`config.mk`:
```
export PLATFORM = ihp-sg13g2
export DESIGN_NAME = dnn_stream_driver
export DESIGN_NICKNAME = d
export VERILOG_FILES = /design/src/rtl/dnn_stream_driver.sv
export SDC_FILE = /design/constraint.sdc
export NUM_CORES = 1
export LEC_CHECK = 0
export ABC_CLOCK_PERIOD_IN_PS = 2000
export BUFFER_PORTS_ARGS = -buffer_cell sg13g2_buf_4
export CORE_MARGIN = 20
export CORE_UTILIZATION = 49
export DETAILED_ROUTE_END_ITERATION = 8
export PLACE_DENSITY = 0.81
export SYNTH_ARGS = -nofsm -noshare
export SYNTH_HDL_FRONTEND = slang
export SYNTH_SLANG_ARGS = --single-unit
export TNS_END_PERCENT = 20
```
`constraint.sdc`:
```
create_clock -name clk -period 2 [get_ports clk]
set_input_delay 0.2 -clock clk [delete_from_list [all_inputs] [get_ports clk]]
set_output_delay 0.2 -clock clk [all_outputs]
set_load 0.02 [all_outputs]
```
`src/rtl/dnn_stream_driver.sv`:
```
// Packs four signed samples into a DNN input vector, pulses the launch strobe and collects
// both DNN results for downstream delivery. Optional WAIT watchdog: define DNN_DRV_TIMEOUT_EN.
module dnn_stream_driver #(
  parameter int INPUT_WIDTH    = 5,
  parameter int OUTPUT_WIDTH   = 17,
  parameter int TIMEOUT_CYCLES = 64
) (
  input  logic                           clk,
  input  logic                           rst,
  input  logic                           s_valid,
  output logic                           s_ready,
  input  logic signed [INPUT_WIDTH-1:0]  s_data,
  output logic                           dnn_in_ready,
  output logic signed [INPUT_WIDTH-1:0]  dnn_x0,
  output logic signed [INPUT_WIDTH-1:0]  dnn_x1,
  output logic signed [INPUT_WIDTH-1:0]  dnn_x2,
  output logic signed [INPUT_WIDTH-1:0]  dnn_x3,
  input  logic                           dnn_out0_ready,
  input  logic                           dnn_out1_ready,
  input  logic signed [OUTPUT_WIDTH-1:0] dnn_out0,
  input  logic signed [OUTPUT_WIDTH-1:0] dnn_out1,
  output logic                           m_valid,
  input  logic                           m_ready,
  output logic signed [OUTPUT_WIDTH-1:0] m_out0,
  output logic signed [OUTPUT_WIDTH-1:0] m_out1,
  output logic                           busy,
  output logic                           timeout_err
);

  typedef enum logic [1:0] {
    FILL  = 2'd0,
    ISSUE = 2'd1,
    WAIT  = 2'd2,
    EMIT  = 2'd3
  } state_t;

  if (TIMEOUT_CYCLES < 2) begin : g_bad_timeout
    $error("TIMEOUT_CYCLES must be at least 2");
  end

  state_t                         state_r;
  logic [1:0]                     idx_r;
  logic                           got0_r;
  logic                           got1_r;
  logic                           dnn_in_ready_r;
  logic                           m_valid_r;
  logic                           timeout_err_r;
  logic signed [INPUT_WIDTH-1:0]  x0_r, x1_r, x2_r, x3_r;
  logic signed [OUTPUT_WIDTH-1:0] m_out0_r, m_out1_r;
  logic                           cap0_s;
  logic                           cap1_s;
  logic                           pair_done_s;

`ifdef DNN_DRV_TIMEOUT_EN
  localparam int CNT_W = $clog2(TIMEOUT_CYCLES + 1);
  localparam logic [CNT_W-1:0] CNT_LAST = CNT_W'(TIMEOUT_CYCLES - 1);
  logic [CNT_W-1:0] wait_cnt_r;
`endif

  // Capture qualifiers: a strobe only counts in WAIT and only for a result not yet held
  always_comb begin
    cap0_s      = 1'b0;
    cap1_s      = 1'b0;
    pair_done_s = 1'b0;
    if (state_r == WAIT) begin
      cap0_s      = dnn_out0_ready && !got0_r;
      cap1_s      = dnn_out1_ready && !got1_r;
      pair_done_s = (got0_r || dnn_out0_ready) && (got1_r || dnn_out1_ready);
    end else begin
      cap0_s      = 1'b0;
      cap1_s      = 1'b0;
      pair_done_s = 1'b0;
    end
  end

  // Control FSM with its registered outputs and datapath registers
  always_ff @(posedge clk or posedge rst) begin
    if (rst) begin
      state_r        <= FILL;
      idx_r          <= 2'd0;
      got0_r         <= 1'b0;
      got1_r         <= 1'b0;
      dnn_in_ready_r <= 1'b0;
      m_valid_r      <= 1'b0;
      timeout_err_r  <= 1'b0;
      x0_r           <= '0;
      x1_r           <= '0;
      x2_r           <= '0;
      x3_r           <= '0;
      m_out0_r       <= '0;
      m_out1_r       <= '0;
`ifdef DNN_DRV_TIMEOUT_EN
      wait_cnt_r     <= '0;
`endif
    end else begin
      dnn_in_ready_r <= 1'b0;
      timeout_err_r  <= 1'b0;
      case (state_r)
        FILL: begin
          if (s_valid) begin
            case (idx_r)
              2'd0:    x0_r <= s_data;
              2'd1:    x1_r <= s_data;
              2'd2:    x2_r <= s_data;
              2'd3:    x3_r <= s_data;
              default: x0_r <= s_data;
            endcase
            idx_r <= idx_r + 2'd1;
            if (idx_r == 2'd3) begin
              state_r        <= ISSUE;
              dnn_in_ready_r <= 1'b1;
            end
          end
        end
        ISSUE: begin
          got0_r  <= 1'b0;
          got1_r  <= 1'b0;
          state_r <= WAIT;
`ifdef DNN_DRV_TIMEOUT_EN
          wait_cnt_r <= '0;
`endif
        end
        WAIT: begin
          if (cap0_s) begin
            m_out0_r <= dnn_out0;
            got0_r   <= 1'b1;
          end
          if (cap1_s) begin
            m_out1_r <= dnn_out1;
            got1_r   <= 1'b1;
          end
          if (pair_done_s) begin
            state_r   <= EMIT;
            m_valid_r <= 1'b1;
          end
`ifdef DNN_DRV_TIMEOUT_EN
          // Completion on the expiry cycle takes priority over abandoning the vector
          else if (wait_cnt_r == CNT_LAST) begin
            state_r       <= FILL;
            timeout_err_r <= 1'b1;
            got0_r        <= 1'b0;
            got1_r        <= 1'b0;
            m_out0_r      <= '0;
            m_out1_r      <= '0;
          end else begin
            wait_cnt_r <= wait_cnt_r + CNT_W'(1);
          end
`endif
        end
        EMIT: begin
          if (m_ready) begin
            state_r   <= FILL;
            m_valid_r <= 1'b0;
          end
        end
        default: begin
          state_r   <= FILL;
          idx_r     <= 2'd0;
          m_valid_r <= 1'b0;
        end
      endcase
    end
  end

  assign s_ready      = (state_r == FILL);
  assign busy         = (state_r != FILL);
  assign dnn_in_ready = dnn_in_ready_r;
  assign dnn_x0       = x0_r;
  assign dnn_x1       = x1_r;
  assign dnn_x2       = x2_r;
  assign dnn_x3       = x3_r;
  assign m_valid      = m_valid_r;
  assign m_out0       = m_out0_r;
  assign m_out1       = m_out1_r;
`ifdef DNN_DRV_TIMEOUT_EN
  assign timeout_err  = timeout_err_r;
`else
  assign timeout_err  = 1'b0;
`endif

endmodule
```
==> impl_metrics.yaml, run 1 <==
yosys:
  yosys_warnings: 1
  post-synth-top-count-cell: "dfrbpq_1"
  ys_types: 23
  synth-seq-area-share: 0.677
  synthTopCellsByArea: "dfrbpq_1 68%, mux2_1 22%, buf_8 2.1%, inv_1 0.97%, buf_4 0.65%"
  netlist_area_mm2: 0.00449
  synth_commonest_cells: "62 x dfrbpq_1, 54 x mux2_1, 8 x inv_1"
  synth_top_cell_by_area: "dfrbpq_1"
  synth-seq-cells: 62
  synth_nets: 204
  synth_ff_type: "dfrbpq_1"
  synth.top_cell.area_share: 0.677
  syn_avg_cell_area_um2: 28.2
  syn_inst: 159
global_route:
  grt_util_all_layers: 0.0721
  overflow: 0
  grt_max_degree: 17
  antenna_found_initial: 0
  grt_pass1_vias: 1802
  grt_pass1_wl_um: 13500
sta:
  worst_slack_ns: 0.797
  fin_crit_ns: 1.20
  setup_viol: 0
  drv_slew: 0
  finClkSkew_ns: 0.00295
  holdWs_ns: 0.0584
  drv_fanout: 1
  finalSetupTns_ns: 0
  relSlewSlack: 0.825
  tightest_slew_ns: 0.438
  fin_crit_sh: 0.602
  max_freq_mhz: 831
  hold_viol: 0
  rsz0062_at_grt: "false"
floorplan:
  tap_cells: 0
  initial_utilization: 0.520
  fp.dieW_um: 136
  rows: 24
  ioPinCount: 104
  dieArea_mm2: 0.0184
  coreArea_mm2: 0.00862
  die_y_um: 136
setup_path:
  path_delay_family: "simple AND/OR/NAND/NOR gates"
  crit_buf_inv: 1
  worst_path_max_delay_cell: "nand4_1"
  arrival_ns: 1.42
  crit_chain: "or2_1 -> inv_4 -> nand4_1 -> mux2_1"
  worstSetupStartpointType: "flip-flop"
  crit_required_ns: 2.21
  end_kind: "flip-flop"
  path_max_fanout: 7
  slowest_delay_ns: 0.39
  crit_type: "reg -> reg"
finish:
  n_antenna_cell: 0
  drive_gt1_frac: 0.429
  nNetsFinal: 332
  area_growth_syn_to_layout_pct: 41.3
  finalNonFillerCells: 287
power:
  p_total_mw: 5.28
  p_leak_nw: 207
  p_sw_frac: 0.240
  powerDensity_mw_per_mm2: 833
  seqPwrFrac: 0.517
  power_frac_clock: 0.177
  comb_power_share: 0.305
  intPower_mw: 4.01
  power_switching_mw: 1.26
  ir_drop_mv: 13.9
placement:
  dp_slack_ns: 0.809
  hpwl_um: 7590
  portBuffers: 102
  gp_congestion: 0.562
  place_inst: 268
route:
  wl_per_cell_um: 32.0
  route.metal4.wl_um: 10
  ant_nets: 0
  dr_wl_metal3_um: 4590
  drc: 0
  vias: 1561
  drt_iter0_drc: 47
  wl_metal2_um: 4580
  vias_per_cell: 5.44
  drt_wl_total_um: 9180
  dr.pass1.iters: 4
clock_network:
  cts_buffers: 17
  root_buffer: "buf_4"
  ctsHoldBuffers: 0
  cts_buffer_depth: 2
  cts_tree: "done"
  ctsResizeCount: 0
  cts.clk_slew.worst_paths_ns: 0.03
  h-tree-depth: 4
  insertion_delay_ns: 0.33
  clock_sinks: 62
  post_cts.repair.setup_buffers: 0
run_status:
  violations: "max-fanout violations"
  outcome: "finished with violations"
min_path:
  hold_class: "in -> reg"
job:
  drv_cap: 0
-- cells in the final DEF, fill, tap and decap left out, types with 2 or more instances in the layout --
| cell type | Yosys | final |
|---|---|---|
| buf_1 | 1 | 15 |
| nand2_1 | 4 | 4 |
| and3_1 | 2 | 2 |
| dfrbpq_1 | 62 | 62 |
| nand2b_1 | 2 | 2 |
| nand4_1 | 2 | 2 |
| inv_1 | 8 | 10 |
| buf_4 | 2 | 103 |
| mux2_1 | 54 | 54 |
| buf_8 | 4 | 16 |
| nand3_1 | 3 | 3 |
| a22oi_1 | 2 | 2 |
| or2_1 | 3 | 3 |
-- path summary, 6_finish.rpt --
path	cells past startpoint	to	from	slack, ns
worst max-delay path	4	dnn_x3[3]	state_r[0]	0.80
worst min-delay path	2	m_out0[14]	dnn_out0[14]	0.06
worst max register to register	4	dnn_x3[3]	state_r[0]	0.80
worst min register to register	2	m_valid	m_valid	0.29
max in group asynchronous	4	m_out0[16]	rst	1.27
min in group asynchronous	2	m_out1[9]	rst	0.18
-- per-layer routing --
metal,track usage,up-vias,part of all wire
Metal1,-,862,-
Metal2,0.172,696,0.50
Metal3,0.122,3,0.50
Metal4,0,0,0.0011
Metal5,0,-,0
-- registers in the layout, indices dropped and copies added, names as in the netlist --
| name | cells |
|---|---|
| state_r | 2 |
| idx_r | 2 |
| m_out0 | 17 |
| got0_r | 1 |
| dnn_in_ready | 1 |
| dnn_x1 | 5 |
| m_out1 | 17 |
| m_valid | 1 |
| dnn_x2 | 5 |
| dnn_x0 | 5 |
| dnn_x3 | 5 |
| got1_r | 1 |
-- cells by family after synthesis --
group / Yosys count / synth area share
compound gates: 3 / 0.00686
buf+inv: 17 / 0.0433
other cells: 1 / 0.00162
flops: 62 / 0.677
xor+xnor: 1 / 0.00324
mux: 54 / 0.218
simple gates: 21 / 0.0494
-- cell type report --
cell class,instances,area [µm²]
fillers,342,2280
repair buffers,117,1590
flip-flops and latches,62,3040
inverters,9,54.4
tie cells,1,7.26
clock inverters,2,10.9
clock buffers,17,392
multi-input cells,79,1250
-- worst register-to-register path, stage delays in order, from the launching register on --
cell,delay (ns)
dfrbpq_1,0.21
or2_1,0.21
inv_4,0.06
nand4_1,0.39
mux2_1,0.22
-- through the flow --
step	area (µm²)	utilization
3_3_place_gp	5930	0.688
4_1_cts	6340	0.735
2_1_floorplan	4490	-
5_1_grt	6340	0.735
6_report	6340	0.735
3_5_place_dp	5930	0.688
-- power by group through the flow --
stage | Combinational [mW] | Sequential, mW | Clock [mW]
6_report | 1.61 | 2.73 | 0.937
5_1_grt | 1.71 | 2.78 | 1.01
4_1_cts | 1.64 | 2.74 | 0.947
3_5_place_dp | 1.63 | 2.75 | 0
3_3_place_gp | 1.60 | 2.73 | 0
2_1_floorplan | 0.528 | 2.99 | 0
Power figures use the tool's default switching activity.
==> run 2, diff against run 1 <==
--- a/config.mk
+++ b/config.mk
@@ -5,7 +5,7 @@
 export SDC_FILE = /design/constraint.sdc
 export NUM_CORES = 1
 export LEC_CHECK = 0
-export ABC_CLOCK_PERIOD_IN_PS = 2000
+export ABC_CLOCK_PERIOD_IN_PS = 1250
 export BUFFER_PORTS_ARGS = -buffer_cell sg13g2_buf_4
 export CORE_MARGIN = 20
 export CORE_UTILIZATION = 49
==> constraint.sdc (replaced) <==
create_clock -name clk -period 1.25 [get_ports clk]
set_input_delay 0.125 -clock clk [delete_from_list [all_inputs] [get_ports clk]]
set_output_delay 0.125 -clock clk [all_outputs]
set_load 0.02 [all_outputs]
==> impl_metrics.yaml, run 2 (synthesis gave the netlist of run 1 again) <==
run_status:
  outcome: "finished with violations"
  violations: "max-fanout violations"
floorplan:
  dieArea_mm2: 0.0184
  tap_cells: 0
  initial_utilization: 0.520
  coreArea_mm2: 0.00862
  ioPinCount: 104
  die_y_um: 136
  rows: 24
  fp.dieW_um: 136
clock_network:
  cts_buffer_depth: 2
  h-tree-depth: 4
  cts_tree: "done"
  post_cts.repair.setup_buffers: 0
  root_buffer: "buf_4"
  ctsResizeCount: 0
  cts.clk_slew.worst_paths_ns: 0.03
  insertion_delay_ns: 0.33
  clock_sinks: 62
  cts_buffers: 17
route:
  dr.pass1.iters: 4
  vias_per_cell: 5.54
  drc: 0
  wl_per_cell_um: 34.6
  drt_iter0_drc: 77
  drt_wl_total_um: 11500
  route.metal4.wl_um: 95
  dr_wl_metal3_um: 5250
  wl_metal2_um: 6110
  vias: 1834
  ant_nets: 0
job:
  drv_cap: 0
setup_path:
  crit_type: "reg -> reg"
  arrival_ns: 1.33
  end_kind: "flip-flop"
  crit_required_ns: 1.46
  worstSetupStartpointType: "flip-flop"
  path_max_fanout: 6
sta:
  fin_crit_ns: 1.12
  relSlewSlack: 0.859
  rsz0062_at_grt: "false"
  fin_crit_sh: 0.896
  tightest_slew_ns: 0.354
  finalSetupTns_ns: 0
  worst_slack_ns: 0.129
  max_freq_mhz: 892
  drv_fanout: 1
  drv_slew: 0
  setup_viol: 0
  finClkSkew_ns: 0.00553
  hold_viol: 0
finish:
  drive_gt1_frac: 0.399
  layout_commonest_cell: "buf_4"
  fin_util: 0.819
  nNetsFinal: 376
  n_antenna_cell: 0
  area_growth_syn_to_layout_pct: 57.4
  seq_area_mm2: 0.00304
  final_cell_mix: "103 x buf_4, 62 x dfrbpq_1, 54 x mux2_1"
  final_cell_area_mm2: 0.00706
  fill_cells: 277
  multi_input_area_mm2: 0.00125
power:
  powerDensity_mw_per_mm2: 1230
  p_leak_nw: 182
  power_frac_clock: 0.176
  ir_drop_mv: 10.2
  power_switching_mw: 2.18
  intPower_mw: 6.51
  comb_power_share: 0.316
  p_sw_frac: 0.251
  p_total_mw: 8.69
  seqPwrFrac: 0.508
global_route:
  grt_max_degree: 17
  grt_pass1_vias: 2033
  overflow: 0
  grt_pass1_wl_um: 16500
  grt_util_all_layers: 0.0880
  antenna_found_initial: 0
placement:
  place_area_mm2: 0.00599
  dp_slack_ns: 0.135
  portBuffers: 102
  hpwl_um: 7780
  gp_congestion: 0.539
min_path:
  hold_class: "in -> reg"
run 2: cell types whose count changed in the layout (fill, tap and decap cells not counted), sizes merged:
cell,change
buf,+3
dlygate4sd3,+41
run 2: per-layer routing:
metal | track usage | up-vias | share of wire
Metal5 | 0 | - | 0
Metal4 | 0.00260 | 0 | 0.0083
Metal3 | 0.134 | 14 | 0.46
Metal1 | - | 947 | -
Metal2 | 0.227 | 873 | 0.53
run 2: layout make-up:
type	instances	area share
clock buffer	17	0.0555
tie	1	0.00103
sequential	62	0.430
clock inverter	2	0.00154
inverter	9	0.00797
timing repair buffer	161	0.327
multi-input combinational	79	0.177
run 2: through the flow:
step / hold slack, ns / cells
after global routing: 0.00436 / 331
after floorplan: 0.240 / 159
after CTS: 0.00108 / 331
after global placement: 0.290 / 271
final: 0.0283 / 331
after detailed placement: 0.289 / 271
run 2: path summary, 6_finish.rpt:
| check | cells after the start | slack (ns) | end | from |
|---|---|---|---|---|
| max reg2reg | 4 | 0.13 | m_out0[4] | state_r[1] |
| min in group asynchronous | 2 | 0.05 | idx_r[0] | rst |
| min | 2 | 0.03 | m_out0[6] | dnn_out0[6] |
| min reg2reg | 2 | 0.30 | m_valid | m_valid |
| max | 4 | 0.13 | m_out0[4] | state_r[1] |
| max in group asynchronous | 4 | 0.74 | m_out1[5] | rst |
run 2: power groups by stage:
stage | combinational (mW) | clock (mW) | sequential, mW
final | 2.74 | 1.53 | 4.42
after floorplan | 0.845 | 0 | 4.78
after detailed placement | 2.63 | 0 | 4.40
after CTS | 2.73 | 1.52 | 4.39
after global placement | 2.57 | 0 | 4.38
after global routing | 2.90 | 1.63 | 4.48
run 2: worst max-delay path, cell delays in order, from the launching register on:
cell and delay (ns):
dfrbpq_1 0.22, nor2b_2 0.17, and3_1 0.27, buf_2 0.17
mux2_1 0.17
run 2: repair_timing:
| item | in CTS | in global routing |
|---|---|---|
| hold endpoints to repair | 52 | 0 |
| hold buffers | 41 | 0 |
| setup endpoints to repair | 0 | 0 |
==> run 3, diff against run 2 <==
--- a/config.mk
+++ b/config.mk
@@ -10,6 +10,7 @@
 export CORE_MARGIN = 20
 export CORE_UTILIZATION = 49
 export DETAILED_ROUTE_END_ITERATION = 8
+export HOLD_SLACK_MARGIN = 0.15
 export PLACE_DENSITY = 0.81
 export SYNTH_ARGS = -nofsm -noshare
 export SYNTH_HDL_FRONTEND = slang
==> impl_metrics.yaml, run 3 (synthesis gave the netlist of run 1 again) <==
floorplan:
  ioPinCount: 104
  coreArea_mm2: 0.00862
  initial_utilization: 0.520
  fp.dieW_um: 136
  dieArea_mm2: 0.0184
  die_y_um: 136
  rows: 24
  tap_cells: 0
clock_network:
  ctsHoldBuffers: 44
  h-tree-depth: 4
  cts_buffers: 17
  cts.clk_slew.worst_paths_ns: 0.03
  root_buffer: "buf_4"
  cts_buffer_depth: 2
  ctsResizeCount: 0
  post_cts.repair.setup_buffers: 0
  clock_sinks: 62
  cts_tree: "done"
  insertion_delay_ns: 0.33
setup_path:
  crit_required_ns: 1.46
  slowest_delay_ns: 0.27
  worst_path_max_delay_cell: "and3_1"
  path_delay_family: "simple AND/OR/NAND/NOR gates"
  crit_start: "state_r[1]"
  crit_type: "reg -> reg"
  reg2reg_setup_slack_ns: 0.12
  worstSetupStartpointType: "flip-flop"
  endpoint: "m_out0[4]"
  timing.rr.start: "state_r[1]"
  crit_buf_inv: 1
  crit_chain: "nor2b_2 -> and3_1 -> buf_2 -> mux2_1"
  path_max_fanout: 6
  ff2ff_path_depth: 4
  end_kind: "flip-flop"
  r2r-end: "m_out0[4]"
  arrival_ns: 1.34
  cp.depth: 4
sta:
  holdWs_ns: 0.301
  relSlewSlack: 0.859
  tightest_slew_ns: 0.354
  drv_slew: 0
  rsz0062_at_grt: "false"
  hold_viol: 0
  max_freq_mhz: 884
  fin_crit_ns: 1.13
  finalSetupTns_ns: 0
  setup_viol: 0
  fin_crit_sh: 0.905
  drv_fanout: 1
  finClkSkew_ns: 0.00483
finish:
  drive_gt1_frac: 0.395
  area_growth_syn_to_layout_pct: 58.5
  n_antenna_cell: 0
  final_cell_mix: "103 x buf_4, 62 x dfrbpq_1, 54 x mux2_1"
  nNetsFinal: 379
  layout_commonest_cell: "buf_4"
run_status:
  violations: "max-fanout violations"
  outcome: "finished with violations"
route:
  drt_wl_total_um: 11500
  ant_nets: 0
  drt_iter0_drc: 95
  wl_per_cell_um: 34.5
  vias_per_cell: 5.60
  drc: 0
  vias: 1870
  dr.pass1.iters: 4
global_route:
  overflow: 0
  grt_util_all_layers: 0.0879
  grt_pass1_vias: 2023
  grt_pass1_wl_um: 16500
  antenna_found_initial: 0
  grt_max_degree: 17
power:
  powerDensity_mw_per_mm2: 1220
  ir_drop_mv: 7.20
  p_leak_nw: 183
placement:
  hpwl_um: 7780
  gp_congestion: 0.539
  portBuffers: 102
job:
  drv_cap: 0
min_path:
  hold_class: "reg -> reg"
  whs_path_depth: 2
-- run 3: changes by cell type in the layout (fill, tap and decap cells not counted), sizes merged --
cell         previous run  this run
dlygate4sd3            41        44
-- run 3: cell type report --
type	count	area, µm²
multi-input combinational	79	1250
tie	1	7.26
clock buffer	17	392
clock inverter	2	10.9
timing repair buffer	164	2360
fill	255	1510
inverter	9	56.2
sequential	62	3040
-- run 3: worst min-delay path by stage --
stage	slack, ns	startpoint	to
2_1_floorplan	0.24	s_valid	idx_r[0]
3_3_place_gp	0.29	m_valid	m_valid
3_5_place_dp	0.29	m_valid	m_valid
4_1_cts	0.30	m_valid	m_valid
5_1_grt	0.31	m_valid	m_valid
6_report	0.30	m_valid	m_valid
-- run 3: worst reg2reg max path, stage delays in order, from the launching register on --
cell and delay [ns]:
dfrbpq_1 0.22, nor2b_2 0.17, and3_1 0.27, buf_2 0.17
mux2_1 0.19
-- run 3: where the power goes --
part           internal (mW)  switching (mW)
registers               4.00           0.415
logic                   1.55            1.20
clock network          0.966           0.552
total                   6.51            2.16
-- run 3: through the flow --
stage	area [µm²]	utilization	setup slack (ns)	cells	power [mW]
6_report	7110	0.824	0.119	334	8.68
5_1_grt	7110	0.824	0.0660	334	9.01
4_1_cts	7110	0.824	0.140	334	8.65
3_5_place_dp	5990	0.694	0.135	271	7.03
3_3_place_gp	5990	0.694	0.162	271	6.95
2_1_floorplan	4490	-	0.294	159	5.63
-- run 3: routing by layer --
metal   track usage  wire length (µm)  vias to the layer above
Metal4      0.00417               341                        0
Metal5            0                 0                        -
Metal3        0.133              5230                       42
Metal1            -                 -                      956
Metal2        0.226              5940                      872
